<file path="config.mk">
export PLATFORM = asap7
export DESIGN_NAME = or_event_agg
export DESIGN_NICKNAME = d
export VERILOG_FILES = /design/src/rtl/or_event_agg_pkg.sv /design/src/rtl/or_tree_n.sv /design/src/rtl/or_event_agg.sv
export SDC_FILE = /design/constraint.sdc
export NUM_CORES = 1
export LEC_CHECK = 0
export ABC_AREA = 1
export BUFFER_PORTS_ARGS = -buffer_cell BUFx2_ASAP7_75t_R
export CAP_MARGIN = 20
export CELL_PAD_IN_SITES_DETAIL_PLACEMENT = 0
export CELL_PAD_IN_SITES_GLOBAL_PLACEMENT = 1
export CORE_AREA = 1 1 5.7 5.9
export CORNER = TC
export CTS_CLUSTER_DIAMETER = 20
export DETAILED_ROUTE_END_ITERATION = 7
export DIE_AREA = 0 0 6.7 6.9
export PLACE_DENSITY_LB_ADDON = 0.1
export SYNTH_ARGS = -nofsm -noshare
export SYNTH_HDL_FRONTEND = slang
export SYNTH_HIERARCHICAL = 1
export SYNTH_MINIMUM_KEEP_SIZE = 0
export SYNTH_SLANG_ARGS = --single-unit
export TNS_END_PERCENT = 30
</file>
<file path="constraint.sdc">
# times in ps, capacitances in fF
create_clock -name clk -period 160 [get_ports clk]
set_clock_uncertainty 10 [all_clocks]
set_input_delay 32 -clock clk [delete_from_list [all_inputs] [get_ports clk]]
set_output_delay 32 -clock clk [all_outputs]
set_load 2 [all_outputs]
</file>
<file path="src/rtl/or_event_agg_pkg.sv">
// ----------------------------------------------------------------------------
// or_event_agg_pkg
// Shared constants for the event aggregator: capture-mode encodings, the
// legal channel-count range, and a helper that returns the index width a
// given channel count needs.
// No ports (package).
// ----------------------------------------------------------------------------
package or_event_agg_pkg;

    // Capture-mode encodings used for the MODE parameter.
    localparam int MODE_LEVEL = 0;
    localparam int MODE_EDGE  = 1;

    typedef enum logic {
        CAP_LEVEL = 1'b0,
        CAP_EDGE  = 1'b1
    } cap_mode_e;

    // Legal channel-count range.
    localparam int N_MIN = 2;
    localparam int N_MAX = 32;

    // Index width needed to name one of n channels.
    function automatic int idx_width(input int n);
        return $clog2(n);
    endfunction

endpackage

</file>
<file path="src/rtl/or_tree_n.sv">
// ----------------------------------------------------------------------------
// or_tree_n
// Parametrised N-input combinational OR reduction.
// Ports:
//   in_vec  [N-1:0]  input vector to reduce
//   or_out           1 when any bit of in_vec is 1
// ----------------------------------------------------------------------------
module or_tree_n #(
    parameter int N = 4
) (
    input  logic [N-1:0] in_vec,
    output logic         or_out
);

    assign or_out = |in_vec;

endmodule

</file>
<file path="src/rtl/or_event_agg.sv">
// ----------------------------------------------------------------------------
// or_event_agg
// Sticky event aggregator. Each channel latches an event (level or rising
// edge, selected by MODE) into a pending bit that stays set until a
// write-1-to-clear. The masked pending bits are OR-reduced into a registered
// interrupt-style output, and a registered lowest-index encoder names the
// highest-priority (lowest-numbered) active channel.
// Ports:
//   clk        clock, all state updates on its rising edge
//   rst        asynchronous active-high reset
//   in   [N]   raw event lines
//   mask [N]   per-channel enable for out/idx (does not gate capture)
//   clr  [N]   write-1-to-clear for pending bits
//   pending[N] sticky captured-event register
//   out        registered OR of (pending & mask)
//   idx  [IW]  registered lowest channel with pending & mask set
//   idx_valid  registered; 1 when idx is meaningful (equals out)
// ----------------------------------------------------------------------------
module or_event_agg
    import or_event_agg_pkg::*;
#(
    parameter int N    = 4,
    parameter int MODE = MODE_LEVEL,
    parameter int IW   = 2
) (
    input  logic          clk,
    input  logic          rst,
    input  logic [N-1:0]  in,
    input  logic [N-1:0]  mask,
    input  logic [N-1:0]  clr,
    output logic [N-1:0]  pending,
    output logic          out,
    output logic [IW-1:0] idx,
    output logic          idx_valid
);

    localparam cap_mode_e CAP_MODE = (MODE == MODE_EDGE) ? CAP_EDGE : CAP_LEVEL;

    generate
        if (N < N_MIN || N > N_MAX || IW != idx_width(N) ||
            (MODE != MODE_LEVEL && MODE != MODE_EDGE)) begin : g_bad_param
            $error("or_event_agg: illegal parameter combination");
        end
    endgenerate

    logic [N-1:0]  prev_q, prev_d;
    logic [N-1:0]  pending_q, pending_d;
    logic [N-1:0]  capture;
    logic [N-1:0]  hit;
    logic          out_q, out_d;
    logic [IW-1:0] idx_q, idx_d;
    logic          idx_valid_q, idx_valid_d;

    // Capture and sticky pending update. Set has priority over clear, so an
    // event arriving in the same cycle as its clear is never lost.
    always_comb begin
        prev_d = in;
        if (CAP_MODE == CAP_EDGE) begin
            capture = in & ~prev_q;
        end else begin
            capture = in;
        end
        pending_d = capture | (pending_q & ~clr);
    end

    // Outputs are derived from the registered pending bits, so they trail
    // pending by one edge and have no combinational path from in.
    assign hit = pending_q & mask;

    or_tree_n #(
        .N(N)
    ) u_or_tree (
        .in_vec (hit),
        .or_out (out_d)
    );

    // Lowest-index priority encoder: scanning downward lets the lowest set
    // bit overwrite any higher one.
    always_comb begin
        idx_d       = '0;
        idx_valid_d = 1'b0;
        for (int i = N - 1; i >= 0; i--) begin
            if (hit[i]) begin
                idx_d       = IW'(i);
                idx_valid_d = 1'b1;
            end
        end
    end

    always_ff @(posedge clk or posedge rst) begin
        if (rst) begin
            prev_q      <= '0;
            pending_q   <= '0;
            out_q       <= 1'b0;
            idx_q       <= '0;
            idx_valid_q <= 1'b0;
        end else begin
            prev_q      <= prev_d;
            pending_q   <= pending_d;
            out_q       <= out_d;
            idx_q       <= idx_d;
            idx_valid_q <= idx_valid_d;
        end
    end

    assign pending   = pending_q;
    assign out       = out_q;
    assign idx       = idx_q;
    assign idx_valid = idx_valid_q;

endmodule

</file>
# --- Yosys cells after proc, flatten, opt, wreduce, memory -nomap -nowiden ---
# Index checks and enable logic that the tools add are counted.
totals:
  reg_bits: 8
  output_inout_bits: 8
classes:
  bitwise_logic: 4
  muxes: 8
  reduce_logical: 1
ops:
  columns: ["op", "count"]
  rows:
  - ["AND 4 bit", 2]
  - ["two-way mux 2 bit", 4]
  - ["two-way mux 1 bit", 4]
  - ["NOT 4 bit", 1]
  - ["OR 4 bit", 1]
  - ["OR reduction 4 bit", 1]

# --- Longest topological paths before layout ---
logic_depth:
  ltp_word: 5
  ltp_mapped: 5
  mapped_depth_nobuf: 5

# --- Modules after synthesis ---
# Netlist, hierarchy kept.
modules_own_cells:
  columns: ["module", "cells_per_inst", "area_each_um2", "n_inst"]
  rows:
  - ["or_event_agg", 41, 5.861, 1]
  - ["or_tree_n", 3, 0.437, 1]

# --- Least setup slack after synthesis ---
# OpenSTA, ideal clock, no wires.
synth_timing:
  path_type: "reg2reg"
  start: "reg pending_q[2] (netlist: pending[2])"
  end: "reg idx_valid_q (netlist: idx_valid)"
  path_stages_with_launch: 6
  t_arrival_ps: 132.7
  setup_ps: 21.8
  path_slack_ps: -4.5
  path_buffers: 0
  required_ps: 128.2
  path_cell_list: "DFFASRHQNx1 > INVx4 > NAND2x2 > INVx5 > NOR2x2 > NAND2x2"
synth_via:
  elab_chain_len: 4
synth_lines:
  columns: ["element", "line_no", "text"]
  rows:
  - ["from (decl)", "or_event_agg.sv:47", "logic [N-1:0] pending_q, pending_d;"]
  - ["from (signal assigned)", "or_event_agg.sv:99", "pending_q <= pending_d;"]
  - ["AND 4 bit", "or_event_agg.sv:68", "assign hit = pending_q & mask;"]
  - ["via hit[2]", "or_event_agg.sv:49", "logic [N-1:0] hit;"]
  - ["two-way mux 1 bit (3 in a row)", "or_event_agg.sv:83", "if (hit[i]) begin"]
  - ["via idx_valid_d", "or_event_agg.sv:52", "logic idx_valid_q, idx_valid_d;"]
  - ["to (signal assigned)", "or_event_agg.sv:102", "idx_valid_q <= idx_valid_d;"]
  - ["to (decl)", "or_event_agg.sv:52", null]
# The timed path passes the listed nets, and every way through them passes these cells.

# --- Worst setup path in the final report ---
layout_timing:
  start: "reg pending_q[3] (netlist: pending[3])"
  end: "out pending[3]"
layout_lines:
  columns: ["element", "line_no", "text"]
  rows:
  - ["to (decl)", "or_event_agg.sv:31", "output logic [N-1:0] pending,"]
# No word-level cell between the ends.

==> impl_metrics.ini <==
[sta]
fin_crit_sh = 1.19
worst_slack_ps = -29.9
finalSetupViolCount = 12
worst_pin_slew_ps = 67.1
fin_setup_tns_ps = -148
finalCriticalPeriod_ps = 190
slew_headroom = 0.790
grt_setup_unrepaired = true
slew_viol_final = 0
timing.fmax_mhz = 5270
hold_viol = 0

[layout]
drive_above_1_share = 0.575
multiInputGateArea_um2 = 2.27
antenna_cells = 0
fillers = 135
register_area_um2 = 3.03
fin_nets = 96
syn_to_final_growth_pct = 59.7

[power]
peakVddDrop_mv = 3.48
comb_power_share = 0.329
switching_power_uw = 45.4
p_int_uw = 96.0
leakagePower_nw = 6.88
swShare = 0.321
p_total_uw = 141
p_clk_frac = 0.268
powerDensity_mw_per_mm2 = 14100
seqPwrFrac = 0.403

[floorplan]
io_pins = 22
core_um2 = 21.3
initial_core_util = 0.296
die_area_um2 = 46.2
rows = 17
fp.dieH_um = 6.90
fp.dieW_um = 6.70

[worst_setup_path]
crit_family = flip-flops
slowest_delay_ps = 69
arrival_ps = 148
crit_buf_inv = 2
worst-path-max-fanout = 2
critPathKind = reg -> out
crit_path_end_kind = primary output
rrSetupSlack_ps = -15
path_cells = INVx1, BUFx3
required_ps = 118
cpMaxStageDelayCell = DFFASRHQNx1
startpoint_type = flip-flop

[global_routing]
grt_first_pass_wirelength_um = 166
grt_pass1_vias = 465
track_usage = 0.0306
grt_max_degree = 9
gr-total-overflow = 0

[synth]
seq_area_frac_synth = 0.481
syn_area_per_cell_um2 = 0.143
yosysTopAreaCellShare = 0.481
synth_cell_types = 13
yosys_register_bits = 8
synthCells = 44
yosysWarnings = 33
synth_area_leaders = DFFASRHQNx1 48%, NOR2x2 16%, NAND2x2 9.3%
syn_area_um2 = 6.30
synth_top_area_cell = DFFASRHQNx1

[drt]
drt-pass1-iter-count = 2
m4_length_um = 14
via_count = 433
wl_per_cell_um = 0.842
drtIter0Drc = 1
final_antenna_net_count = 0
drc = 0
via_per_inst = 3.80
routed_wl_um = 96
wl_m3_um = 41
m2_length_um = 29

[outcome]
violations = setup timing
status = finished, violations left

[placed_design]
dp.final_hpwl_um = 88.8
gp_congestion = 0.501
port_buffers = 21

[clock_tree]
cts_root_buf = BUFx2
cts.path.max_buffers = 2
path_clk_slew_ps = 15
cts_num_sinks = 8
cts_tree = done
cts.htree.levels = 1
cts_buffers = 3
clk_latency_ps = 37

[run]
max_cap_viol_count = 0

[worst_hold_path]
hold_path.class = in -> reg
-- worst register-to-register path, stage by stage (launching register included) --
cell and delay (ps):
DFFASRHQNx1 67, INVx4 14, BUFx6f 18, NAND2x2 12
INVx5 11, NOR2x2 15, NAND2x2 13
-- routing by layer --
layer	track usage	part of all wire	vias to the layer above
M1	-	-	184
M2	0.0458	0.30	206
M3	0.0529	0.43	27
M4	0.0321	0.15	16
M5	0.0234	0.10	0
M6	0	0	0
M7	0	0	-
-- synthesized netlist by cell type --
cell	instances
INVx1	11
DFFASRHQNx1	8
NOR2x2	7
AO21x1	4
NAND2x2	4
INVx2	2
INVx4	2
AOI21x1	1
INVx3	1
INVx5	1
NAND2x1	1
OAI21x1	1
TIEHIx1	1
-- layout make-up --
| cell class | count | share of cell area |
|---|---|---|
| tie | 8 | 0.0348 |
| clock buffer | 3 | 0.0217 |
| timing repair buffer | 26 | 0.223 |
| tap | 34 | 0.0986 |
| inverter | 17 | 0.0942 |
| multi-input combinational | 18 | 0.226 |
| sequential | 8 | 0.301 |
-- cells in the final DEF, fill, tap and decap left out, types with 3 or more instances in the layout --
cell	n
BUFx3	9
BUFx6f	3
BUFx2	17
NAND2x2	4
INVx1	11
AO21x1	4
NOR2x2	7
TIEHIx1	8
DFFASRHQNx1	8
-- kinds of logic (layout without fill, tap and decap cells) --
family	count (synthesis)	in the layout	synth area share
buf+inv	17	46	0.150
compound gates	6	6	0.0926
simple gates	12	12	0.269
other cells	1	8	0.00694
flops	8	8	0.481
-- power groups by stage --
| stage | sequential [mW] | combinational [mW] | clock [mW] |
|---|---|---|---|
| floorplan | 0.0583 | 0.0268 | 0 |
| global placement | 0.0585 | 0.0409 | 0 |
| detailed placement | 0.0585 | 0.0410 | 0 |
| CTS | 0.0570 | 0.0452 | 0.0388 |
| global route | 0.0571 | 0.0490 | 0.0411 |
| finish | 0.0569 | 0.0466 | 0.0379 |
-- through the flow --
step / setup WS [ps] / util / instance area, µm² / hold WS, ps / instances
after CTS: -31.8 / 0.462 / 9.86 / 2.04 / 113
after floorplan: -1.42 / - / 6.60 / 17.6 / 51
after global routing: -36.0 / 0.472 / 10.1 / 1.00 / 114
after detailed placement: -1.23 / 0.436 / 9.30 / 39.7 / 108
final: -29.9 / 0.472 / 10.1 / 2.69 / 114
after global placement: -1.61 / 0.436 / 9.30 / 40.0 / 108
-- final timing paths --
kind	start	endpoint	depth (start not counted)
max reg2reg	pending[2]	idx_valid	6
min reg2reg	pending[0]	pending[0]	2
max in group asynchronous	rst	out	3
max	pending[3]	pending[3]	2
min in group asynchronous	rst	pending[3]	3
min	in[3]	pending[3]	2
-- state kept, by name (all words and copies together) (netlist names) --
register	cells
idx	2
out	1
idx_valid	1
pending	4
-- what timing repair did --
| action | in CTS | in global routing |
|---|---|---|
| setup buffers | 1 | 1 |
| gates cloned | 0 | 0 |
| hold endpoints to repair | 8 | 0 |
| setup endpoints to repair | 11 | 12 |
| pin swaps | 0 | 3 |
| hold buffers | 1 | 0 |
| resized for setup | 10 | 2 |
Power figures use the tool's default switching activity.
